File: src/rtl/mul_div_unit.sv
// Iterative multiply/divide unit with HI/LO result registers.
// MULT/MULTU use radix-2 shift-add and DIV/DIVU use restoring shift-subtract,
// one iteration per cycle for WIDTH cycles, followed by a sign-fix cycle.
// MTHI/MTLO write the result registers directly from operand a.
//
// Handshake: start is sampled only while busy=0 (state IDLE). An accepted
// multiply/divide holds busy=1 until its done cycle, in which done=1 for
// exactly one cycle and hi/lo already show the new result. cancel squashes
// an in-flight operation without touching hi/lo; rst overrides everything.
module mul_div_unit #(
  parameter int WIDTH = 32,
  parameter int CNT_W = $clog2(WIDTH) + 1
) (
  input  logic             clk,
  input  logic             rst,
  input  logic             start,
  input  logic [2:0]       ctrl,
  input  logic [WIDTH-1:0] a,
  input  logic [WIDTH-1:0] b,
  input  logic             cancel,
  output logic             busy,
  output logic             done,
  output logic [WIDTH-1:0] hi,
  output logic [WIDTH-1:0] lo,
  output logic [1:0]       dbg_state
);

  typedef enum logic [1:0] {
    S_IDLE   = 2'd0,
    S_CALC   = 2'd1,
    S_FINISH = 2'd2
  } state_t;

  state_t             r_state;
  logic [CNT_W-1:0]   r_cnt;
  // Multiply: {partial product upper, multiplier/product lower}.
  // Divide:   {partial remainder, dividend shifting into quotient}.
  logic [2*WIDTH-1:0] r_acc;
  // Multiplicand magnitude for multiply, divisor magnitude for divide.
  logic [WIDTH-1:0]   r_opnd;
  logic               r_is_div;
  logic               r_neg_q;   // negate product / quotient
  logic               r_neg_r;   // negate remainder (sign of dividend)
  logic               r_div0;
  logic               r_busy;
  logic               r_done;
  logic [WIDTH-1:0]   r_hi;
  logic [WIDTH-1:0]   r_lo;

  logic               w_a_neg;
  logic               w_b_neg;
  logic [WIDTH-1:0]   w_a_mag;
  logic [WIDTH-1:0]   w_b_mag;
  logic [WIDTH:0]     w_mul_sum;
  logic [WIDTH:0]     w_div_shift;
  logic [WIDTH:0]     w_div_diff;
  logic [2*WIDTH-1:0] w_prod;
  logic [WIDTH-1:0]   w_quo;
  logic [WIDTH-1:0]   w_rem;

  // Operand magnitudes and per-iteration datapath.
  always_comb begin
    // Even ctrl codes (MULT, DIV) are the signed operations.
    w_a_neg     = ~ctrl[0] & a[WIDTH-1];
    w_b_neg     = ~ctrl[0] & b[WIDTH-1];
    w_a_mag     = w_a_neg ? -a : a;
    w_b_mag     = w_b_neg ? -b : b;
    w_mul_sum   = {1'b0, r_acc[2*WIDTH-1:WIDTH]} + (r_acc[0] ? {1'b0, r_opnd} : '0);
    w_div_shift = {r_acc[2*WIDTH-1:WIDTH], r_acc[WIDTH-1]};
    w_div_diff  = w_div_shift - {1'b0, r_opnd};
    w_prod      = r_neg_q ? -r_acc : r_acc;
    // A zero divisor yields an all-ones quotient; the remainder path already
    // reproduces the dividend once its sign is restored.
    w_quo       = r_div0 ? '1 : (r_neg_q ? -r_acc[WIDTH-1:0] : r_acc[WIDTH-1:0]);
    w_rem       = r_neg_r ? -r_acc[2*WIDTH-1:WIDTH] : r_acc[2*WIDTH-1:WIDTH];
  end

  // Control FSM, iteration datapath and HI/LO result registers.
  always_ff @(posedge clk) begin
    if (rst) begin
      r_state  <= S_IDLE;
      r_cnt    <= '0;
      r_acc    <= '0;
      r_opnd   <= '0;
      r_is_div <= 1'b0;
      r_neg_q  <= 1'b0;
      r_neg_r  <= 1'b0;
      r_div0   <= 1'b0;
      r_busy   <= 1'b0;
      r_done   <= 1'b0;
      r_hi     <= '0;
      r_lo     <= '0;
    end else begin
      r_done <= 1'b0;
      case (r_state)
        S_IDLE: begin
          if (start) begin
            case (ctrl)
              3'b000, 3'b001, 3'b010, 3'b011: begin
                r_state  <= S_CALC;
                r_busy   <= 1'b1;
                r_cnt    <= '0;
                r_is_div <= ctrl[1];
                r_neg_q  <= w_a_neg ^ w_b_neg;
                r_neg_r  <= w_a_neg;
                r_div0   <= ctrl[1] & (b == '0);
                if (ctrl[1]) begin
                  r_acc  <= {{WIDTH{1'b0}}, w_a_mag};
                  r_opnd <= w_b_mag;
                end else begin
                  r_acc  <= {{WIDTH{1'b0}}, w_b_mag};
                  r_opnd <= w_a_mag;
                end
              end
              3'b100: begin
                r_hi   <= a;
                r_done <= 1'b1;
              end
              3'b101: begin
                r_lo   <= a;
                r_done <= 1'b1;
              end
              default: ;
            endcase
          end
        end
        S_CALC: begin
          if (cancel) begin
            r_state <= S_IDLE;
            r_busy  <= 1'b0;
          end else begin
            if (r_is_div) begin
              if (!w_div_diff[WIDTH])
                r_acc <= {w_div_diff[WIDTH-1:0], r_acc[WIDTH-2:0], 1'b1};
              else
                r_acc <= {w_div_shift[WIDTH-1:0], r_acc[WIDTH-2:0], 1'b0};
            end else begin
              r_acc <= {w_mul_sum, r_acc[WIDTH-1:1]};
            end
            r_cnt <= r_cnt + 1'b1;
            if (r_cnt == CNT_W'(WIDTH - 1))
              r_state <= S_FINISH;
          end
        end
        S_FINISH: begin
          r_state <= S_IDLE;
          r_busy  <= 1'b0;
          if (!cancel) begin
            r_done <= 1'b1;
            if (r_is_div) begin
              r_hi <= w_rem;
              r_lo <= w_quo;
            end else begin
              r_hi <= w_prod[2*WIDTH-1:WIDTH];
              r_lo <= w_prod[WIDTH-1:0];
            end
          end
        end
        default: begin
          r_state <= S_IDLE;
          r_busy  <= 1'b0;
        end
      endcase
    end
  end

  assign busy      = r_busy;
  assign done      = r_done;
  assign hi        = r_hi;
  assign lo        = r_lo;
  assign dbg_state = r_state;

endmodule

File: config.mk
export PLATFORM = ihp-sg13g2
export DESIGN_NAME = mul_div_unit
export DESIGN_NICKNAME = d
export VERILOG_FILES = /design/src/rtl/mul_div_unit.sv
export SDC_FILE = /design/constraint.sdc
export NUM_CORES = 1
export LEC_CHECK = 0
export BUFFER_PORTS_ARGS = -buffer_cell sg13g2_buf_4
export CORE_MARGIN = 35
export CORE_UTILIZATION = 57
export DETAILED_ROUTE_END_ITERATION = 16
export GPL_TIMING_DRIVEN = 0
export PLACE_DENSITY = 0.82
export RECOVER_POWER = 50
export SYNTH_ARGS = -nofsm -noshare
export SYNTH_HDL_FRONTEND = slang
export SYNTH_SLANG_ARGS = --single-unit
export TNS_END_PERCENT = 50
File: constraint.sdc
create_clock -name clk -period 2.8 [get_ports clk]
set_input_delay 0.56 -clock clk [delete_from_list [all_inputs] [get_ports clk]]
set_output_delay 0.56 -clock clk [all_outputs]
set_load 0.005 [all_outputs]
==> impl_metrics.json, run 1 <==
{
  "worst_pin_slew_ns": 0.568,
  "rsz0062_at_grt": "true",
  "dp_hpwl_um": 82300,
  "slew_viol_final": 0,
  "htreeDepth": 5,
  "grt_max_degree": 17,
  "synth_warnings": 1,
  "clkTransAtPathRegs_ns": 0.03,
  "finalSetupViolCount": 73,
  "clock_path_buffers": 3,
  "fin_tns_setup_ns": -13.97,
  "switching_power_mw": 1.87,
  "setup_ws_ns": -0.452,
  "synth_top_area_share_pct": 28.5,
  "cts_num_sinks": 174,
  "cp-end-kind": "flip-flop",
  "grt_overflow_total": 0,
  "drv_fanout": 1,
  "clock_latency_ns": 0.38,
  "slew_headroom_pct": 77.3,
  "fin_crit_sh_pct": 116,
  "crit_fanout": 8,
  "antenna_found_initial": 0,
  "powerDensity_nw_per_um2": 202,
  "firstDrtPassIters": 5,
  "multi_input_area_um2": 18800,
  "violations": "max-fanout violations, negative setup slack",
  "internal_power_mw": 5.81,
  "drive_above_1_share_pct": 11.5,
  "via_per_inst": 6.90,
  "synth_xor_area_share_pct": 11.7,
  "hold_viol": 0,
  "synth_compound_area_share_pct": 20.9,
  "critical_path_class": "flip-flop to flip-flop",
  "dp_cells": 2901,
  "drt_iter0_markers": 2296,
  "ys_ff_latch": 174,
  "worstPathArrival_ns": 3.48,
  "metal2_usage_pct": 33.0,
  "grt_pass1_wl_um": 145000,
  "cap_viol_max_count": 0,
  "synth_ff_type": "dfrbpq_1",
  "final_cell_mix": "buf_1, nand2_1, nor2_1",
  "clkPwrFrac_pct": 34.5,
  "ys_top_cells_by_area": "dfrbpq_1, xnor2_1, a21oi_1, nor2_1, nand2_1",
  "top_usage_layer": "Metal2",
  "clockRootBuffer": "buf_8",
  "hold_path_class": "flip-flop to flip-flop",
  "gp_congestion": 0.557,
  "port_buffers": 121,
  "cp_data_required_time_ns": 3.03,
  "synth_area_um2": 30000,
  "synth_comb_area_leader": "simple AND/OR/NAND/NOR gates",
  "syn_avg_cell_area_um2": 12.3,
  "cts_tree": "done",
  "regArea_um2": 8540,
  "area_growth_pct": 26.9,
  "cts_buffers": 49,
  "status": "finished with violations",
  "insertedDiodeCount": 0,
  "die_w_um": 299,
  "sw_frac_of_total_pct": 24.3,
  "finClkSkew_ns": 0.00819,
  "synth_top_area_cell": "dfrbpq_1",
  "ios": 139,
  "grt_pass1_vias": 18800,
  "wl_per_cell_um": 34.2,
  "ant_nets": 0,
  "setup.worst_path.start_class": "flip-flop",
  "fp-row-count": 59,
  "die_h_um": 299,
  "synth-simple-area-share_pct": 26.8,
  "ys_seq_area_share_pct": 28.5,
  "routed_wirelength_um": 105000,
  "netlist_instances": 2436,
  "initial_utilization_pct": 58.7,
  "via_count": 21100,
  "tap_cells": 0,
  "p_leak_nw": 1080,
  "n_fill_cell": 2320,
  "track_usage_pct": 14.3,
  "p_comb_share_pct": 19.8,
  "die_area_um2": 89500,
  "synth_cell_type_count": 38,
  "layoutNonFillerInstCount": 3054,
  "fmax_mhz": 307,
  "fin_crit_ns": 3.25,
  "cts_hold_buf": 0,
  "coreArea_um2": 51100,
  "ir_drop_mv": 6.26,
  "sequentialPowerShare_pct": 45.6,
  "muxShareOfSynthArea_pct": 1.71,
  "grtUsagemetal4_pct": 4.40,
  "regToRegSetupSlack_ns": -0.45,
  "final_common_cell": "buf_1",
  "layout.nets": 3113,
  "grt_util_metal3_pct": 21.3,
  "drc": 0
}
layer usage:
layer	vias to the layer above	wire length (µm)
Metal3	2133	42200
Metal4	116	19200
Metal5	-	772
Metal2	9488	42300
Metal1	9333	-
through the flow:
stage	utilization [%]	instance area [µm²]	power, mW	setup WS, ns	hold WS, ns
4_1_cts	72.3	36900	7.49	-0.239	0.302
3_5_place_dp	67.0	34200	4.78	-1.01	0.293
6_report	74.4	38000	7.68	-0.452	0.293
2_1_floorplan	-	31200	4.33	-0.0196	0.278
3_3_place_gp	64.6	33000	4.67	-0.582	0.288
5_1_grt	74.4	38000	7.86	-0.603	0.304
Yosys cell counts (2+ instances only):
cell and instances:
nand3b_1 19, and2_1 43, o21ai_1 213, nor2b_1 30
nor4_1 10, inv_1 101, mux2_2 2, nor3_2 4
mux2_1 26, nand3_1 39, and4_1 8, a221oi_1 67
buf_8 11, nor4_2 9, or4_1 4, and3_1 10
nor3_1 75, or2_1 20, dfrbpq_1 174, or3_1 9
buf_1 250, buf_4 14, xnor2_1 192, buf_2 28
a21oi_1 282, nand2b_2 3, xor2_1 50, nand2b_1 74
a22oi_1 51, nor2_1 290, a21o_1 20, nand2_1 283
nand4_1 20
state kept, by name (all words and copies together), names as in the netlist:
| name | cells |
|---|---|
| r_acc | 64 |
| r_neg_q | 1 |
| r_opnd | 32 |
| lo | 32 |
| r_div0 | 1 |
| r_is_div | 1 |
| hi | 32 |
| dbg_state | 2 |
| r_neg_r | 1 |
| busy | 1 |
| done | 1 |
| r_cnt | 6 |
cell type report:
class                      instances  share of cell area, %
buffer                           285                   6.88
inverter                         101                   1.50
timing repair buffer             401                   12.1
clock buffer                      49                   3.96
multi-input combinational       1856                   49.6
sequential                       174                   22.5
tie                              174                   3.32
clock inverter                    14                  0.201
critical path, stage by stage, from the launching register on:
cell	delay [ns]
dfrbpq_1	0.18
buf_1	0.11
buf_4	0.12
a22oi_1	0.12
nand3_1	0.17
a21oi_2	0.13
buf_1	0.10
nor2_1	0.04
o21ai_1	0.17
a21o_1	0.21
a21o_1	0.16
a21oi_1	0.09
a21o_1	0.12
o21ai_1	0.16
nand3_1	0.12
a221oi_1	0.15
buf_2	0.13
buf_2	0.10
a21oi_1	0.07
or2_1	0.17
a221oi_1	0.20
a21o_1	0.16
nand3_1	0.12
path summary, 6_finish.rpt:
check | from | to | depth (start not counted)
hold / removal | hi[4]$_SDFFE_PP0P_ | hi[4]$_SDFFE_PP0P_ | 2
setup / recovery | r_opnd[14]$_SDFFE_PP0P_ | r_acc[62]$_SDFFE_PP0P_ | 22
setup reg to reg | r_opnd[14]$_SDFFE_PP0P_ | r_acc[62]$_SDFFE_PP0P_ | 22
hold reg to reg | hi[4]$_SDFFE_PP0P_ | hi[4]$_SDFFE_PP0P_ | 2
what timing repair did:
| item | CTS | global route |
|---|---|---|
| gates resized for setup | 149 | 121 |
| pin swaps | 66 | 96 |
| gates cloned | 0 | 0 |
| endpoints found under the setup margin | 77 | 87 |
| setup buffers | 58 | 52 |
logic make-up after synthesis:
group | count (synthesis)
muxes | 28
AOI/OAI and AO/OA | 633
xor gates and xnor gates | 242
other | 1
and+or+nand+nor | 953
DFF | 174
buffers and inverters | 405
power groups by stage:
stage / clock network, mW / logic (mW) / registers, mW
6_report: 2.65 / 1.52 / 3.50
5_1_grt: 2.75 / 1.60 / 3.51
4_1_cts: 2.64 / 1.35 / 3.50
3_5_place_dp: 0 / 1.25 / 3.53
3_3_place_gp: 0 / 1.15 / 3.52
2_1_floorplan: 0 / 0.809 / 3.52
(Power assumes the default switching activity.)
==> run 2: changes to the inputs <==
--- a/config.mk
+++ b/config.mk
@@ -7,11 +7,13 @@
 export LEC_CHECK = 0
 export BUFFER_PORTS_ARGS = -buffer_cell sg13g2_buf_4
 export CORE_MARGIN = 35
-export CORE_UTILIZATION = 57
+export CORE_UTILIZATION = 45
+export CTS_CLUSTER_SIZE = 7
 export DETAILED_ROUTE_END_ITERATION = 16
 export GPL_TIMING_DRIVEN = 0
-export PLACE_DENSITY = 0.82
+export PLACE_DENSITY = 0.67
 export RECOVER_POWER = 50
+export SKIP_CTS_REPAIR_TIMING = 1
 export SYNTH_ARGS = -nofsm -noshare
 export SYNTH_HDL_FRONTEND = slang
 export SYNTH_SLANG_ARGS = --single-unit
==> impl_metrics.json, run 2 (synthesis results as in run 1) <==
{
  "cts_buffers": 49,
  "area_growth_pct": 25.5,
  "drv_fanout": 1,
  "crit_top_cell": "buf_1",
  "cp-end-kind": "flip-flop",
  "insertedDiodeCount": 0,
  "slew_viol_final": 0,
  "hold_depth": 2,
  "cts_num_sinks": 174,
  "cp_slowest_cell": "or4_1",
  "cp-endpoint": "lo[13]$_SDFFE_PP0P_",
  "port_buffers": 121,
  "hold_path_class": "flip-flop to flip-flop",
  "wl_metal2_um": 45000,
  "drt_iter0_markers": 1872,
  "die_area_um2": 108000,
  "grt_max_degree": 17,
  "violations": "max-fanout violations, negative setup slack",
  "critical_path_class": "flip-flop to flip-flop",
  "crit_start": "r_acc[2]$_SDFFE_PP0P_",
  "cp_data_required_time_ns": 3.06,
  "drive_above_1_share_pct": 10.6,
  "metal4WireLength_um": 15200,
  "dp_hpwl_um": 85900,
  "clock_path_buffers": 3,
  "clock_latency_ns": 0.39,
  "ant_nets": 0,
  "tap_cells": 0,
  "htreeDepth": 5,
  "clkTransAtPathRegs_ns": 0.03,
  "worstPathArrival_ns": 3.67,
  "max_stage_delay_ns": 0.23,
  "layout.nets": 3123,
  "antenna_found_initial": 0,
  "grt_pass1_wl_um": 145000,
  "via_count": 20300,
  "cts_tree": "done",
  "status": "finished with violations",
  "rr_startpoint": "r_acc[2]$_SDFFE_PP0P_",
  "routed_wirelength_um": 105000,
  "firstDrtPassIters": 5,
  "gp_congestion": 0.535,
  "dp_slack_ns": -1.01,
  "clockRootBuffer": "buf_8",
  "cap_viol_max_count": 0,
  "final_common_cell": "buf_1",
  "drc": 0,
  "crit_fanout": 5,
  "largest_reg_flops": 64,
  "rsz0062_at_grt": "true",
  "finClkSkew_ns": 0.0136,
  "finalSetupViolCount": 74,
  "grt_overflow_total": 0,
  "wl_per_cell_um": 34.4,
  "wl_metal3_um": 44700,
  "setup_ws_ns": -0.604,
  "ios": 139,
  "track_usage_pct": 12.1,
  "grt_pass1_vias": 18400,
  "powerDensity_nw_per_um2": 203,
  "hold_path.startpoint": "lo[1]$_SDFFE_PP0P_",
  "die_h_um": 328,
  "final_util_pct": 57.6,
  "top_register": "r_acc",
  "reg2reg_depth": 34,
  "slew_headroom_pct": 81.4,
  "fp-row-count": 67,
  "setup.worst_path.start_class": "flip-flop",
  "worst_pin_slew_ns": 0.466,
  "die_w_um": 328,
  "fin_crit_sh_pct": 122,
  "regToRegSetupSlack_ns": -0.60,
  "coreArea_um2": 65300,
  "fmax_mhz": 294,
  "reg2reg_to": "lo[13]$_SDFFE_PP0P_",
  "fin_crit_ns": 3.40,
  "final_cell_mix": "buf_1, nor2_1, nand2_1",
  "p_leak_nw": 1930,
  "n_fill_cell": 3729,
  "initial_utilization_pct": 45.9,
  "hold_viol": 0,
  "ir_drop_mv": 10.7,
  "via_per_inst": 6.62
}
-- run 2: cell count changes in the layout (fill, tap and decap cells not counted), sizes merged --
| cell | previous run | this run |
|---|---|---|
| dlygate4sd2 | 63 | 61 |
| buf | 672 | 684 |
-- run 2: layout make-up --
class,count,area (µm²),area share [%]
plain buffers,282,2520,6.70
clock buffers,49,1500,4.00
clock inverters,14,76.2,0.203
inverters,101,579,1.54
multi-input cells,1856,18700,49.7
flip-flops and latches,174,8550,22.7
tie cells,174,1260,3.36
repair buffers,414,4410,11.7
-- run 2: worst min-delay path by stage --
stage / to / slack [ns]
finish: lo[1]$_SDFFE_PP0P_ / 0.29
global route: hi[5]$_SDFFE_PP0P_ / 0.31
CTS: hi[30]$_SDFFE_PP0P_ / 0.30
detailed placement: hi[30]$_SDFFE_PP0P_ / 0.29
global placement: r_cnt[5]$_SDFFE_PP0P_ / 0.29
floorplan: r_cnt[5]$_SDFFE_PP0P_ / 0.28
-- run 2: worst max-delay path: cells and delay by family, from the launching register on --
family	cells	cell delay, ns
compound gates	3	0.35
xor+xnor	1	0.10
buf+inv	24	1.77
flops	1	0.19
simple gates	6	0.86
-- run 2: metal layers --
layer,part of all wire [%],global-route usage (%)
Metal2,43,28.3
Metal3,42,18.8
Metal4,14,2.35
Metal5,0.45,0
-- run 2: power by group --
group          internal [mW]  switching [mW]
clock network           1.71           0.929
logic                  0.597           0.886
registers               3.48          0.0294
total                   5.79            1.84
-- run 2: through the flow --
step	TNS [ns]	power, mW	hold WS, ns	cell area, µm²	instances
final	-19.05	7.63	0.292	37600	3064
after global routing	-34.19	7.86	0.307	37600	3064
after CTS	-45.90	7.42	0.303	35800	2964
after detailed placement	-53.41	4.79	0.294	34200	2901
after global placement	-31.05	4.70	0.292	33000	2730
after floorplan	-0.0196	4.33	0.278	31200	2609
==> run 3: changes to the inputs <==
--- a/config.mk
+++ b/config.mk
@@ -7,11 +7,12 @@
 export LEC_CHECK = 0
 export BUFFER_PORTS_ARGS = -buffer_cell sg13g2_buf_4
 export CORE_MARGIN = 35
-export CORE_UTILIZATION = 45
+export CORE_UTILIZATION = 32
 export CTS_CLUSTER_SIZE = 7
 export DETAILED_ROUTE_END_ITERATION = 16
+export GPL_ROUTABILITY_DRIVEN = 1
 export GPL_TIMING_DRIVEN = 0
-export PLACE_DENSITY = 0.67
+export PLACE_DENSITY = 0.51
 export RECOVER_POWER = 50
 export SKIP_CTS_REPAIR_TIMING = 1
 export SYNTH_ARGS = -nofsm -noshare
==> constraint.sdc (replaced) <==
create_clock -name clk -period 2.7 [get_ports clk]
set_input_delay 0.54 -clock clk [delete_from_list [all_inputs] [get_ports clk]]
set_output_delay 0.54 -clock clk [all_outputs]
set_load 0.005 [all_outputs]
==> impl_metrics.json, run 3 (synthesis results as in run 1) <==
{
  "status": "finished with violations",
  "violations": "max-fanout violations, negative setup slack",
  "fin_crit_ns": 3.38,
  "layout.nets": 3110,
  "dp_hpwl_um": 95200,
  "routed_wirelength_um": 115000,
  "sw_frac_of_total_pct": 23.3,
  "coreArea_um2": 92500,
  "worstPathArrival_ns": 3.57,
  "clkPwrFrac_pct": 42.1,
  "cts_buffers": 49,
  "insertedDiodeCount": 0,
  "wl_metal3_um": 51700,
  "metal4WireLength_um": 11000,
  "setup.worst_path.start_class": "flip-flop",
  "slew_headroom_pct": 76.4,
  "port_buffers": 121,
  "critical_path_class": "flip-flop to flip-flop",
  "switching_power_mw": 2.09,
  "reg2reg_depth": 25,
  "gp_congestion": 0.525,
  "fmax_mhz": 296,
  "ir_drop_mv": 6.27,
  "via_count": 19600,
  "finClkSkew_ns": 0.00983,
  "grt_overflow_total": 0,
  "regToRegSetupSlack_ns": -0.68,
  "drc": 0,
  "n_fill_cell": 6040,
  "tap_cells": 0,
  "top_register": "r_acc",
  "final_cell_mix": "buf_1, nor2_1, nand2_1",
  "hold_path_class": "flip-flop to flip-flop",
  "drv_fanout": 1,
  "die_w_um": 376,
  "timing.hold.ws_ns": 0.290,
  "clockRootBuffer": "buf_16",
  "internal_power_mw": 6.88,
  "clock_latency_ns": 0.32,
  "grt_max_degree": 17,
  "setup_ws_ns": -0.684,
  "via_per_inst": 6.41,
  "hold_viol": 0,
  "cap_viol_max_count": 0,
  "die_h_um": 376,
  "powerDensity_nw_per_um2": 233,
  "final_common_cell": "buf_1",
  "rsz0062_at_grt": "true",
  "htreeDepth": 5,
  "grt_pass1_vias": 18300,
  "drive_above_1_share_pct": 11.0,
  "cts_num_sinks": 174,
  "track_usage_pct": 10.2,
  "worst_pin_slew_ns": 0.592,
  "crit_start": "r_acc[0]$_SDFFE_PP0P_",
  "sequentialPowerShare_pct": 40.6,
  "initial_utilization_pct": 32.4,
  "largest_reg_flops": 64,
  "clkTransAtPathRegs_ns": 0.02,
  "wl_metal2_um": 52300,
  "slew_viol_final": 0,
  "p_leak_nw": 3550,
  "reg2reg_to": "r_acc[63]$_SDFFE_PP0P_",
  "rr_startpoint": "r_acc[0]$_SDFFE_PP0P_",
  "crit_fanout": 6,
  "cts_tree": "done",
  "area_growth_pct": 28.4,
  "finalSetupViolCount": 79,
  "drt_iter0_markers": 1535,
  "cp_data_required_time_ns": 2.88,
  "cp-end-kind": "flip-flop",
  "final_util_pct": 41.6,
  "clock_path_buffers": 3,
  "p_comb_share_pct": 17.3,
  "fin_crit_sh_pct": 125,
  "fp-row-count": 80,
  "die_area_um2": 141000,
  "antenna_found_initial": 1,
  "dp_slack_ns": -1.54,
  "ant_nets": 0,
  "wl_per_cell_um": 37.8,
  "ios": 139,
  "cp-endpoint": "r_acc[63]$_SDFFE_PP0P_",
  "grt_pass1_wl_um": 156000,
  "firstDrtPassIters": 5
}
## run 3: cell types whose count changed in the layout (fill, tap and decap cells not counted), sizes merged
cell,delta
buf,-7
dlygate4sd2,-6
## run 3: how the worst min path moves through the flow
stage                          startpoint               endpoint  slack (ns)  depth (start not counted)
floorplan           r_cnt[5]$_SDFFE_PP0P_  r_cnt[5]$_SDFFE_PP0P_        0.28                          2
global placement    r_cnt[5]$_SDFFE_PP0P_  r_cnt[5]$_SDFFE_PP0P_        0.29                          2
detailed placement    lo[16]$_SDFFE_PP0P_    lo[16]$_SDFFE_PP0P_        0.30                          2
CTS                   lo[16]$_SDFFE_PP0P_    lo[16]$_SDFFE_PP0P_        0.30                          2
global route          hi[19]$_SDFFE_PP0P_    hi[19]$_SDFFE_PP0P_        0.31                          2
finish                 hi[7]$_SDFFE_PP0P_     hi[7]$_SDFFE_PP0P_        0.29                          2
## run 3: per-layer routing
layer	vias to the layer above	GRT usage (%)	share of wire, %
Metal5	-	0.0526	0.27
Metal4	22	1.72	9.6
Metal3	1015	16.7	45
Metal2	9183	22.8	45
Metal1	9337	-	-
## run 3: layout make-up
| type | count | area (µm²) | area share [%] |
|---|---|---|---|
| Buffer | 289 | 2660 | 6.91 |
| Clock buffer | 49 | 2220 | 5.78 |
| Clock inverter | 14 | 76.2 | 0.198 |
| Inverter | 101 | 572 | 1.49 |
| Multi-Input combinational cell | 1856 | 18800 | 48.9 |
| Sequential cell | 174 | 8530 | 22.2 |
| Tie cell | 174 | 1260 | 3.28 |
| Timing Repair Buffer | 394 | 4340 | 11.3 |
## run 3: per-stage QoR
| stage | instances | cell area [µm²] | total power, mW | setup TNS [ns] |
|---|---|---|---|---|
| after detailed placement | 2901 | 34300 | 5.03 | -76.33 |
| after global placement | 2730 | 33000 | 4.94 | -52.53 |
| after CTS | 2964 | 36600 | 8.81 | -67.46 |
| final | 3051 | 38400 | 8.97 | -24.94 |
| after floorplan | 2609 | 31300 | 4.49 | -0.562 |
| after global routing | 3051 | 38400 | 9.24 | -37.07 |
## run 3: worst max-delay path, stage by stage, from the launching register on
cell and delay (ns):
dfrbpq_2 0.19, buf_8 0.07, buf_1 0.11, buf_16 0.11, nand2_1 0.08, xnor2_1 0.14, or4_1 0.28, a221oi_1 0.21
a221oi_1 0.14, a21o_1 0.18, buf_1 0.09, o21ai_1 0.06, nand4_1 0.16, a221oi_1 0.20, o21ai_1 0.15, buf_1 0.10
a21oi_1 0.10, a221oi_1 0.06, buf_2 0.12, buf_2 0.09, o21ai_1 0.09, a221oi_1 0.10, buf_2 0.11, o21ai_1 0.09
nand4_1 0.14, nand4_1 0.10
## run 3: power groups by stage
stage                     logic [mW]  clock network (mW)  registers [mW]
final                           1.55                3.78            3.64
after global routing            1.67                3.92            3.64
after CTS                       1.37                3.80            3.63
after detailed placement        1.37                   0            3.66
after global placement          1.28                   0            3.66
after floorplan                0.843                   0            3.65
